$ cat src/rtl/sram_arbiter.sv
// Two-port (fetch I / data D) arbiter that sequences one access at a time onto a
// single-port SRAM bus, alternating grants when both ports request together.
//
// state      | meaning
// -----------+-----------------------------------------------------------
// S_IDLE     | sample requests, grant one port, latch its access
// S_READ     | en/re held READ_CYCLES cycles, data captured on last one
// S_WR_SETUP | en=1, we=0, address/data/mask presented
// S_WR_PULSE | we=1 for WRITE_CYCLES cycles
// S_WR_HOLD  | we dropped, address/data/mask still held
// S_RESP     | bus idle, granted port's ack pulses for this cycle
module sram_arbiter #(
    parameter int READ_CYCLES  = 2,
    parameter int WRITE_CYCLES = 1
) (
    input  logic        clk,
    input  logic        reset,
    input  logic        i_req,
    input  logic [19:0] i_addr,
    output logic        i_ack,
    output logic [31:0] i_rdata,
    input  logic        d_req,
    input  logic        d_we,
    input  logic [19:0] d_addr,
    input  logic [31:0] d_wdata,
    input  logic [3:0]  d_wmask,
    output logic        d_ack,
    output logic [31:0] d_rdata,
    input  logic [31:0] io_sram_dout,
    output logic [19:0] io_sram_addr,
    output logic [31:0] io_sram_din,
    output logic        io_sram_en,
    output logic        io_sram_re,
    output logic        io_sram_we,
    output logic [3:0]  io_sram_wmask
);

    localparam int MAX_CYCLES = (READ_CYCLES > WRITE_CYCLES) ? READ_CYCLES : WRITE_CYCLES;
    localparam int CW         = $clog2(MAX_CYCLES + 1);
    localparam logic [CW-1:0] READ_LOAD  = CW'(READ_CYCLES - 1);
    localparam logic [CW-1:0] WRITE_LOAD = CW'(WRITE_CYCLES - 1);

    typedef enum logic [2:0] {
        S_IDLE,
        S_READ,
        S_WR_SETUP,
        S_WR_PULSE,
        S_WR_HOLD,
        S_RESP
    } state_t;

    state_t        r_state;
    logic [CW-1:0] r_cnt;
    logic          r_last_d;
    logic          r_port_d;
    logic          r_i_ack;
    logic          r_d_ack;
    logic [31:0]   r_i_rdata;
    logic [31:0]   r_d_rdata;
    logic [19:0]   r_addr;
    logic [31:0]   r_din;
    logic          r_en;
    logic          r_re;
    logic          r_we;
    logic [3:0]    r_wmask;

    logic          w_grant_i;
    logic          w_grant_d;

    // I wins unless D is also requesting and I was the most recent grant.
    assign w_grant_i = i_req && (!d_req || r_last_d);
    assign w_grant_d = d_req && !w_grant_i;

    always_ff @(posedge clk) begin
        if (reset) begin
            r_state   <= S_IDLE;
            r_cnt     <= '0;
            r_last_d  <= 1'b1;
            r_port_d  <= 1'b0;
            r_i_ack   <= 1'b0;
            r_d_ack   <= 1'b0;
            r_i_rdata <= '0;
            r_d_rdata <= '0;
            r_addr    <= '0;
            r_din     <= '0;
            r_en      <= 1'b0;
            r_re      <= 1'b0;
            r_we      <= 1'b0;
            r_wmask   <= '0;
        end else begin
            r_i_ack <= 1'b0;
            r_d_ack <= 1'b0;
            case (r_state)
                S_IDLE: begin
                    if (w_grant_i) begin
                        r_port_d <= 1'b0;
                        r_last_d <= 1'b0;
                        r_addr   <= i_addr;
                        r_wmask  <= '0;
                        r_en     <= 1'b1;
                        r_re     <= 1'b1;
                        r_cnt    <= READ_LOAD;
                        r_state  <= S_READ;
                    end else if (w_grant_d) begin
                        r_port_d <= 1'b1;
                        r_last_d <= 1'b1;
                        r_addr   <= d_addr;
                        r_din    <= d_wdata;
                        r_en     <= 1'b1;
                        if (d_we) begin
                            r_wmask <= d_wmask;
                            r_state <= S_WR_SETUP;
                        end else begin
                            r_wmask <= '0;
                            r_re    <= 1'b1;
                            r_cnt   <= READ_LOAD;
                            r_state <= S_READ;
                        end
                    end
                end
                S_READ: begin
                    if (r_cnt == '0) begin
                        r_en <= 1'b0;
                        r_re <= 1'b0;
                        if (r_port_d) begin
                            r_d_rdata <= io_sram_dout;
                            r_d_ack   <= 1'b1;
                        end else begin
                            r_i_rdata <= io_sram_dout;
                            r_i_ack   <= 1'b1;
                        end
                        r_state <= S_RESP;
                    end else begin
                        r_cnt <= r_cnt - 1'b1;
                    end
                end
                S_WR_SETUP: begin
                    r_we    <= 1'b1;
                    r_cnt   <= WRITE_LOAD;
                    r_state <= S_WR_PULSE;
                end
                S_WR_PULSE: begin
                    if (r_cnt == '0) begin
                        r_we    <= 1'b0;
                        r_state <= S_WR_HOLD;
                    end else begin
                        r_cnt <= r_cnt - 1'b1;
                    end
                end
                S_WR_HOLD: begin
                    r_en    <= 1'b0;
                    r_d_ack <= 1'b1;
                    r_state <= S_RESP;
                end
                S_RESP: begin
                    r_state <= S_IDLE;
                end
                default: begin
                    r_en    <= 1'b0;
                    r_re    <= 1'b0;
                    r_we    <= 1'b0;
                    r_state <= S_IDLE;
                end
            endcase
        end
    end

    assign i_ack         = r_i_ack;
    assign i_rdata       = r_i_rdata;
    assign d_ack         = r_d_ack;
    assign d_rdata       = r_d_rdata;
    assign io_sram_addr  = r_addr;
    assign io_sram_din   = r_din;
    assign io_sram_en    = r_en;
    assign io_sram_re    = r_re;
    assign io_sram_we    = r_we;
    assign io_sram_wmask = r_wmask;

endmodule

$ cat config.mk
export PLATFORM = ihp-sg13g2
export DESIGN_NAME = sram_arbiter
export DESIGN_NICKNAME = d
export VERILOG_FILES = /design/src/rtl/sram_arbiter.sv
export SDC_FILE = /design/constraint.sdc
export NUM_CORES = 1
export LEC_CHECK = 0
export ABC_AREA = 1
export BUFFER_PORTS_ARGS = -buffer_cell sg13g2_buf_4
export CAP_MARGIN = 5
export CORE_MARGIN = 24
export CORE_UTILIZATION = 50
export DETAILED_ROUTE_END_ITERATION = 12
export HOLD_SLACK_MARGIN = 0.15
export PLACE_DENSITY = 0.86
export SLEW_MARGIN = 40
export SYNTH_ARGS = -nofsm -noshare
export SYNTH_HDL_FRONTEND = slang
export SYNTH_SLANG_ARGS = --single-unit
$ cat constraint.sdc
create_clock -name clk -period 1.22 [get_ports clk]
set_input_delay 0.183 -clock clk [delete_from_list [all_inputs] [get_ports clk]]
set_output_delay 0.183 -clock clk [all_outputs]
set_load 0.02 [all_outputs]
==> results of run 1 <==
## registers in the layout, summed over array words and instances (netlist names)
| name | flops |
|---|---|
| io_sram_en | 1 |
| io_sram_wmask | 4 |
| d_rdata | 32 |
| i_ack | 1 |
| io_sram_din | 32 |
| d_ack | 1 |
| io_sram_addr | 20 |
| r_port_d | 1 |
| i_rdata | 32 |
| io_sram_we | 1 |
| r_last_d | 1 |
| r_cnt | 2 |
| r_state | 3 |
| io_sram_re | 1 |
## placed cells by master (no fill, tap or decap), types with 5 or more instances in the layout
cell type      instances
nor2_1                13
buf_16                16
tiehi                132
dlygate4sd3_1        109
buf_8                 35
o21ai_1              117
nand2_1               30
buf_4                249
buf_2                 25
inv_1                110
buf_1                 53
dfrbpq_1             130
nand2b_1               5
a21oi_2                5
a21oi_1              142
nand3_1                6
## through the flow
step,TNS [ps],utilization [%]
floorplan,0,-
global placement,0,74.9
detailed placement,-154,74.9
CTS,0,91.3
global route,-2580,92.2
finish,-515,92.2
## synthesized netlist by cell type, types with 3 or more instances
master and number:
buf_4 10, buf_2 13, dfrbpq_1 132, buf_1 23, inv_1 108, nand2b_1 5, a21oi_1 147, o21ai_1 117
a22oi_1 4, nor2b_1 4, nor3_1 3, nor2_1 15, nand3_1 6, nand2_1 31
## worst max path at each step
stage	start	endpoint	slack (ps)	cells after the start
2_1_floorplan	r_state[0]	i_rdata[14]	190	8
3_5_place_dp	r_state[0]	d_rdata[21]	-50	7
4_1_cts	r_state[0]	d_rdata[21]	0.3	7
6_report	r_state[1]	io_sram_re	-80	9
5_1_grt	r_state[0]	d_rdata[24]	-160	9
3_3_place_gp	r_state[0]	d_rdata[23]	90	7
## power groups by stage
stage / sequential, mW / combinational (mW) / clock (mW)
2_1_floorplan: 8.37 / 1.50 / 0
6_report: 7.98 / 5.13 / 5.74
5_1_grt: 8.03 / 5.41 / 5.91
3_5_place_dp: 7.89 / 4.21 / 0
4_1_cts: 7.86 / 4.54 / 5.54
3_3_place_gp: 7.84 / 4.11 / 0
## routing by layer
metal	global-route usage, %	vias up	part of all wire (%)
Metal1	-	3195	-
Metal2	43.0	3689	52
Metal3	17.0	704	33
Metal4	2.48	19	15
Metal5	0	-	0.24
## worst max-delay path, stage by stage (launching register included)
cell and delay [ps]:
dfrbpq_1 230, inv_1 100, buf_2 150, nand3_1 70, buf_4 100, nand2_2 80, nor2b_2 130, nand2_1 120
nand2b_1 80, nor2b_2 130
## area by class of cell
class,instances,area share [%]
multi-input cells,341,16.5
tie cells,132,5.13
clock inverters,4,0.116
clock buffers,49,8.05
flip-flops and latches,132,34.6
repair buffers,438,32.4
inverters,109,3.20
## logic make-up (layout without fill, tap and decap cells)
kind of cell	count (synthesis)	count (layout)	share of synthesized area (%)
DFF	132	132	61.4
AOI/OAI and AO/OA	268	268	23.2
other	1	132	0.0689
buffers and inverters	155	600	9.73
and+or+nand+nor	73	73	5.63
## what timing repair did
item                                   4_1_cts  5_1_grt
endpoints found under the hold margin      121        0
pin swaps                                    2        7
gates resized for setup                      4       38
setup endpoints to repair                   22      103
hold buffers                               109        0
setup buffers                                2        6
gates cloned                                 0        0
==> impl_metrics.yaml, run 1 <==
worst_setup_path:
  reg2reg_depth: 9
  arrival_ps: 1540
  endpoint_kind: "flip-flop"
  cp_max_fo: 5
  critPathKind: "reg2reg"
  worstPathRequired_ps: 1450
  rr_endpoint: "io_sram_re"
  r2r_slack_ps: -80
  startpoint_type: "flip-flop"
  r2r-start: "r_state[1]"
placed_design:
  gp_congestion: 0.592
  place_area_mm2: 0.0152
  placed_cells: 1035
  dp_hpwl_um: 23500
  portBuffers: 237
  pre_cts_slack_ps: -46.6
route:
  drt-metal2-wl_um: 23700
  wl_metal3_um: 15300
  antenna_left: 0
  wl_per_cell_um: 37.9
  drt_iter0_drc: 881
  dr.pass1.iters: 5
  wl_um: 45700
  wl_metal4_um: 6650
  vias_per_cell: 6.31
  route.vias.total: 7607
  drc: 0
clocking:
  cts_max_level: 5
  clockBufferDepth: 3
  root_buffer: "buf_8"
  clock-sinks: 132
  cts-buffers-inserted: 49
  clkLatencyLatePin_ps: 370
  clkTransAtPathRegs_ps: 30
  cts_tree: "built"
sta:
  worst_slew_pin_slew_ps: 246
  drv_fanout: 1
  finalCriticalPeriod_ps: 1300
  slew_headroom_pct: 90.2
  slew_viol_final: 0
  fin_ws_ps: -83.9
  hold_slack_ps: 259
  period_share_pct: 107
  rsz0062_at_grt: "yes"
  max_freq_mhz: 767
  finalHoldViolations: 0
  finalSetupViolations: 13
  clock_skew_ps: 14.6
layout:
  multi_input_area_mm2: 0.00308
  n_fill_cell: 473
  final_area_mm2: 0.0187
  nets: 1316
  register_area_mm2: 0.00647
  stdcell_count: 1205
  synthToLayoutAreaGrowth_pct: 77.5
  drive_gt1_share_pct: 28.6
  antenna_cells: 0
floorplanning:
  die_w_um: 193
  fp.dieH_um: 193
  initial_utilization_pct: 51.9
  rows: 37
  core_area_mm2: 0.0203
  tap_cells: 0
  io_pins: 238
  fp.dieArea_mm2: 0.0373
global_route:
  grt_use_total_pct: 14.8
  first_global_vias: 6915
  grt_pass1_wl_um: 59500
  grt_antenna_before_repair: 0
  gr-total-overflow: 0
  grt_max_degree: 17
power:
  power.total_mw: 18.8
  p_int_mw: 13.5
  p_per_area_mw_per_mm2: 1010
  p_seq_share_pct: 42.3
  switching_share_pct: 28.5
  ir_drop_v: 0.00989
  total_leakage_power_nw: 336
  combPwrFrac_pct: 27.2
  power.switching_mw: 5.36
  power_frac_clock_pct: 30.5
flow_run:
  maxCapViolations: 0
min_path:
  hp-class: "in2reg"
  hold_path_depth: 5
  hold_start: "d_req"
  min_to: "io_sram_addr[15]"
logic_synthesis:
  synth-seq-area-share_pct: 61.4
  postSynthCellCount: 629
  ys_seq_elements: 132
  ys.warnings.count: 1
  synth_area_leaders: "dfrbpq_1 61%, a21oi_1 13%, o21ai_1 10%"
  synth_ff_type: "dfrbpq_1"
  synth_top_cell_area_share_pct: 61.4
  postSynthAreaPerCell_um2: 16.7
  ys_types: 21
  netlist_area_mm2: 0.0105
  yosysTopAreaCell: "dfrbpq_1"
run_status:
  outcome: "finished with violations"
  failed_checks: "fanout limit, setup timing"
Note: power is estimated with default switching activity, not from simulation.
==> run 2, diff against run 1 <==
MAX_ROUTING_LAYER = Metal4   (was unset)
==> impl_metrics.yaml, run 2 (synthesis gave the netlist of run 1 again) <==
worst_setup_path:
  reg2reg_depth: 7
  r2r-start: "r_state[0]"
  cp_max_fo: 7
  startpoint_type: "flip-flop"
  cp-startpoint: "r_state[0]"
  r2r_slack_ps: -90
  endpoint_kind: "flip-flop"
  arrival_ps: 1540
  rr_endpoint: "i_rdata[30]"
  endpoint: "i_rdata[30]"
  worstPathRequired_ps: 1450
  critPathKind: "reg2reg"
route:
  vias_per_cell: 6.26
  wl_metal4_um: 6260
  wl_um: 45100
  wl_per_cell_um: 37.4
  drt-metal2-wl_um: 23700
  route.vias.total: 7559
  drt_iter0_drc: 1019
  wl_metal3_um: 15200
  dr.pass1.iters: 5
  drc: 0
  antenna_left: 0
layout:
  synthToLayoutAreaGrowth_pct: 77.9
  layout_common_cells: "249 x buf_4, 140 x a21oi_1, 132 x tiehi"
  drive_gt1_share_pct: 28.8
  stdcell_count: 1207
  antenna_cells: 0
  mostFrequentLayoutCell: "buf_4"
  nets: 1318
  finish.utilization_pct: 92.4
placed_design:
  placed_cells: 1035
  portBuffers: 237
  gp_congestion: 0.742
  pre_cts_slack_ps: -46.6
  dp_hpwl_um: 23500
floorplanning:
  rows: 37
  core_area_mm2: 0.0203
  die_w_um: 193
  tap_cells: 0
  fp.dieArea_mm2: 0.0373
  initial_utilization_pct: 51.9
  fp.dieH_um: 193
  io_pins: 238
sta:
  slew_viol_final: 0
  worst_slew_pin_slew_ps: 286
  finalCriticalPeriod_ps: 1310
  hold_slack_ps: 252
  fin_ws_ps: -90.5
  max_freq_mhz: 763
  clock_skew_ps: 14.5
  drv_fanout: 1
  period_share_pct: 107
  finalHoldViolations: 0
  timing.setup.tns_ps: -1320
  finalSetupViolations: 40
  slew_headroom_pct: 88.6
clocking:
  clkLatencyLatePin_ps: 370
  clockBufferDepth: 3
  cts-buffers-inserted: 49
  cts_tree: "built"
  root_buffer: "buf_8"
  clkTransAtPathRegs_ps: 30
  clock-sinks: 132
  cts_max_level: 5
power:
  p_int_mw: 13.5
  p_seq_share_pct: 42.4
  p_per_area_mw_per_mm2: 1000
  power.switching_mw: 5.30
  ir_drop_v: 0.0108
  power_frac_clock_pct: 30.3
  total_leakage_power_nw: 337
  combPwrFrac_pct: 27.3
  switching_share_pct: 28.2
run_status:
  outcome: "finished with violations"
  failed_checks: "fanout limit, setup timing"
flow_run:
  maxCapViolations: 0
global_route:
  grt_max_degree: 17
  grt_pass1_wl_um: 59700
  first_global_vias: 6933
  gr-total-overflow: 0
  grt_use_total_pct: 20.5
  grt_antenna_before_repair: 0
min_path:
  hp-class: "in2reg"
## run 2: cell types whose count changed in the layout (fill, tap and decap cells not counted)
| cell | before | now |
|---|---|---|
| a21oi_1 | 142 | 140 |
| a21oi_2 | 5 | 7 |
| buf_8 | 35 | 36 |
| buf_1 | 53 | 54 |
## run 2: repair_timing
action,in CTS,in global routing
hold buffers,109,0
pin swaps,2,10
endpoints found under the hold margin,121,0
resized for setup,4,42
setup endpoints to repair,22,102
setup buffers,2,8
## run 2: worst min path at each step
stage	from	endpoint	slack [ps]	cells after the start
after global placement	r_cnt[1]	r_cnt[1]	270	2
after floorplan	r_cnt[1]	r_cnt[1]	260	2
after global routing	i_req	io_sram_addr[16]	240	6
final	i_req	io_sram_addr[15]	250	6
after CTS	i_req	io_sram_addr[18]	240	6
after detailed placement	r_cnt[1]	r_cnt[1]	270	2
## run 2: power by group through the flow
stage | logic [mW] | registers [mW] | clock network (mW)
6_report | 5.14 | 7.96 | 5.69
2_1_floorplan | 1.50 | 8.37 | 0
3_5_place_dp | 4.21 | 7.89 | 0
3_3_place_gp | 4.11 | 7.84 | 0
4_1_cts | 4.54 | 7.86 | 5.54
5_1_grt | 5.45 | 8.02 | 5.88
## run 2: final cells by class
| cell class | count | area (um^2) |
|---|---|---|
| flip-flops and latches | 132 | 6470 |
| tie cells | 132 | 958 |
| fillers | 447 | 1540 |
| multi-input cells | 341 | 3100 |
| clock inverters | 4 | 21.8 |
| inverters | 109 | 599 |
| repair buffers | 440 | 6080 |
| clock buffers | 49 | 1500 |
## run 2: worst max-delay path, stage by stage (launching register included)
cell and delay, ps:
dfrbpq_2 220, inv_2 60, nor3_2 170, nand3b_1 210, buf_4 150, buf_1 140
o21ai_1 140, a21oi_1 80
## run 2: routing by layer
metal   vias up  global-route usage (%)  share of wire [%]
Metal5        -                       -                  0
Metal4        0                    2.73                 14
Metal3      729                    17.0                 34
Metal2     3632                    42.9                 53
Metal1     3198                       -                  -
## run 2: stage by stage
step	total power, mW	instance area (um^2)
after floorplan	9.87	11500
after global placement	11.9	15200
after detailed placement	12.1	15200
after CTS	17.9	18500
after global routing	19.4	18700
final	18.8	18700
==> run 3, diff against run 2 <==
CORE_UTILIZATION = 46   (was 50)
CTS_BUF_LIST = sg13g2_buf_4   (was unset)
PLACE_DENSITY = 0.83   (was 0.86)
TNS_END_PERCENT = 1   (was unset)
clock period = 1.15 ns   (was 1.22 ns; I/O delays follow)
==> impl_metrics.yaml, run 3 (synthesis gave the netlist of run 1 again) <==
run_status:
  outcome: "finished with violations"
  failed_checks: "fanout limit"
sta:
  rsz0062_at_grt: "yes"
  max_freq_mhz: 893
  finalSetupViolations: 0
  fin_ws_ps: 30.4
  finalHoldViolations: 0
  worst_slew_pin_slew_ps: 232
  slew_headroom_pct: 90.7
  hold_slack_ps: 187
  period_share_pct: 97.4
  drv_fanout: 1
  slew_viol_final: 0
  clock_skew_ps: 18.6
  finalCriticalPeriod_ps: 1120
layout:
  layout_common_cells: "301 x buf_4, 142 x a21oi_1, 132 x tiehi"
  multi_input_area_mm2: 0.00307
  n_fill_cell: 765
  antenna_cells: 0
  final_area_mm2: 0.0179
  register_area_mm2: 0.00647
  mostFrequentLayoutCell: "buf_4"
  finish.utilization_pct: 80.4
  drive_gt1_share_pct: 28.5
  stdcell_count: 1200
  nets: 1311
  synthToLayoutAreaGrowth_pct: 70.2
placed_design:
  gp_congestion: 0.752
  portBuffers: 237
  place_area_mm2: 0.0152
  pre_cts_slack_ps: -43.7
  placed_cells: 1034
  dp_hpwl_um: 23000
route:
  route.vias.total: 6490
  antenna_left: 0
  drc: 0
  wl_um: 34500
  drt-metal2-wl_um: 19700
  drt_iter0_drc: 497
  vias_per_cell: 5.41
  wl_metal4_um: 2260
  wl_metal3_um: 12500
  wl_per_cell_um: 28.8
  top_layer_used: "Metal4"
  dr.pass1.iters: 4
clocking:
  cts_max_level: 5
  cts-buffers-inserted: 49
  cts_tree: "built"
  clkLatencyLatePin_ps: 400
  clockBufferDepth: 3
  clock-sinks: 132
  clkTransAtPathRegs_ps: 50
  root_buffer: "buf_4"
floorplanning:
  fp.dieH_um: 199
  io_pins: 238
  die_w_um: 199
  initial_utilization_pct: 47.2
  fp.dieArea_mm2: 0.0397
  core_area_mm2: 0.0223
  rows: 39
  tap_cells: 0
global_route:
  first_global_vias: 6467
  grt_max_degree: 17
  grt_use_total_pct: 15.8
  gr-total-overflow: 0
  grt_pass1_wl_um: 49900
  grt_antenna_before_repair: 0
worst_setup_path:
  cp-startpoint: "reset"
  rr_endpoint: "d_rdata[30]"
  r2r_slack_ps: 50
  r2r-start: "r_state[0]"
  endpoint: "d_rdata[25]"
  reg2reg_depth: 8
  worstPathRequired_ps: 1400
  endpoint_kind: "flip-flop"
  startpoint_type: "primary input"
  arrival_ps: 1370
  cp_max_fo: 8
  critPathKind: "in2reg"
power:
  ir_drop_v: 0.0163
  total_leakage_power_nw: 467
  p_per_area_mw_per_mm2: 908
flow_run:
  maxCapViolations: 0
min_path:
  hp-class: "in2reg"
## run 3: cell types whose count changed in the layout (fill, tap and decap cells not counted), moves of 6 or more
cell / previous run / this run
buf_4: 249 / 301
buf_8: 36 / 5
buf_16: 16 / 0
buf_2: 25 / 18
buf_1: 54 / 48
## run 3: final cells by class
class                      count  area share, %
clock buffer                  49           3.97
clock inverter                 4          0.122
inverter                     109           3.34
multi-input combinational    341           17.2
sequential                   132           36.1
tie                          132           5.35
timing repair buffer         433           34.0
## run 3: metrics by stage
| stage | TNS, ps | power, mW |
|---|---|---|
| global route | -241 | 17.0 |
| finish | 0 | 16.3 |
| floorplan | 0 | 10.5 |
| global placement | 0 | 12.7 |
| detailed placement | -377 | 12.9 |
| CTS | -6.80 | 15.9 |
## run 3: how the worst min path moves through the flow
stage | start | end | slack, ps | cells past startpoint
after global placement | r_cnt[1] | r_cnt[1] | 270 | 2
after detailed placement | r_cnt[1] | r_cnt[1] | 270 | 2
after global routing | i_req | r_state[0] | 150 | 5
after CTS | d_req | r_state[0] | 150 | 5
after floorplan | r_cnt[1] | r_cnt[1] | 260 | 2
final | i_req | r_state[0] | 190 | 5
## run 3: timing repair
action                                 CTS  global route
pin swaps                                1            14
setup endpoints to repair               24           101
setup buffers                            1             2
hold buffers                           109             1
resized for setup                        0            38
endpoints found under the hold margin  123             1
## run 3: metal layers
metal,up-vias,global-route usage (%)
Metal1,3181,-
Metal5,-,-
Metal4,0,1.28
Metal3,295,14.6
Metal2,3014,31.9
## run 3: critical path, cell delays in order
cell and delay (ps):
dlygate4sd3_1 390, buf_4 90, inv_1 130, buf_2 180, buf_1 190, o21ai_1 70
a21oi_1 140
## run 3: where the power goes
part / internal (mW) / switching, mW
Sequential: 7.86 / 0.478
Clock: 1.56 / 1.27
Combinational: 2.37 / 2.72
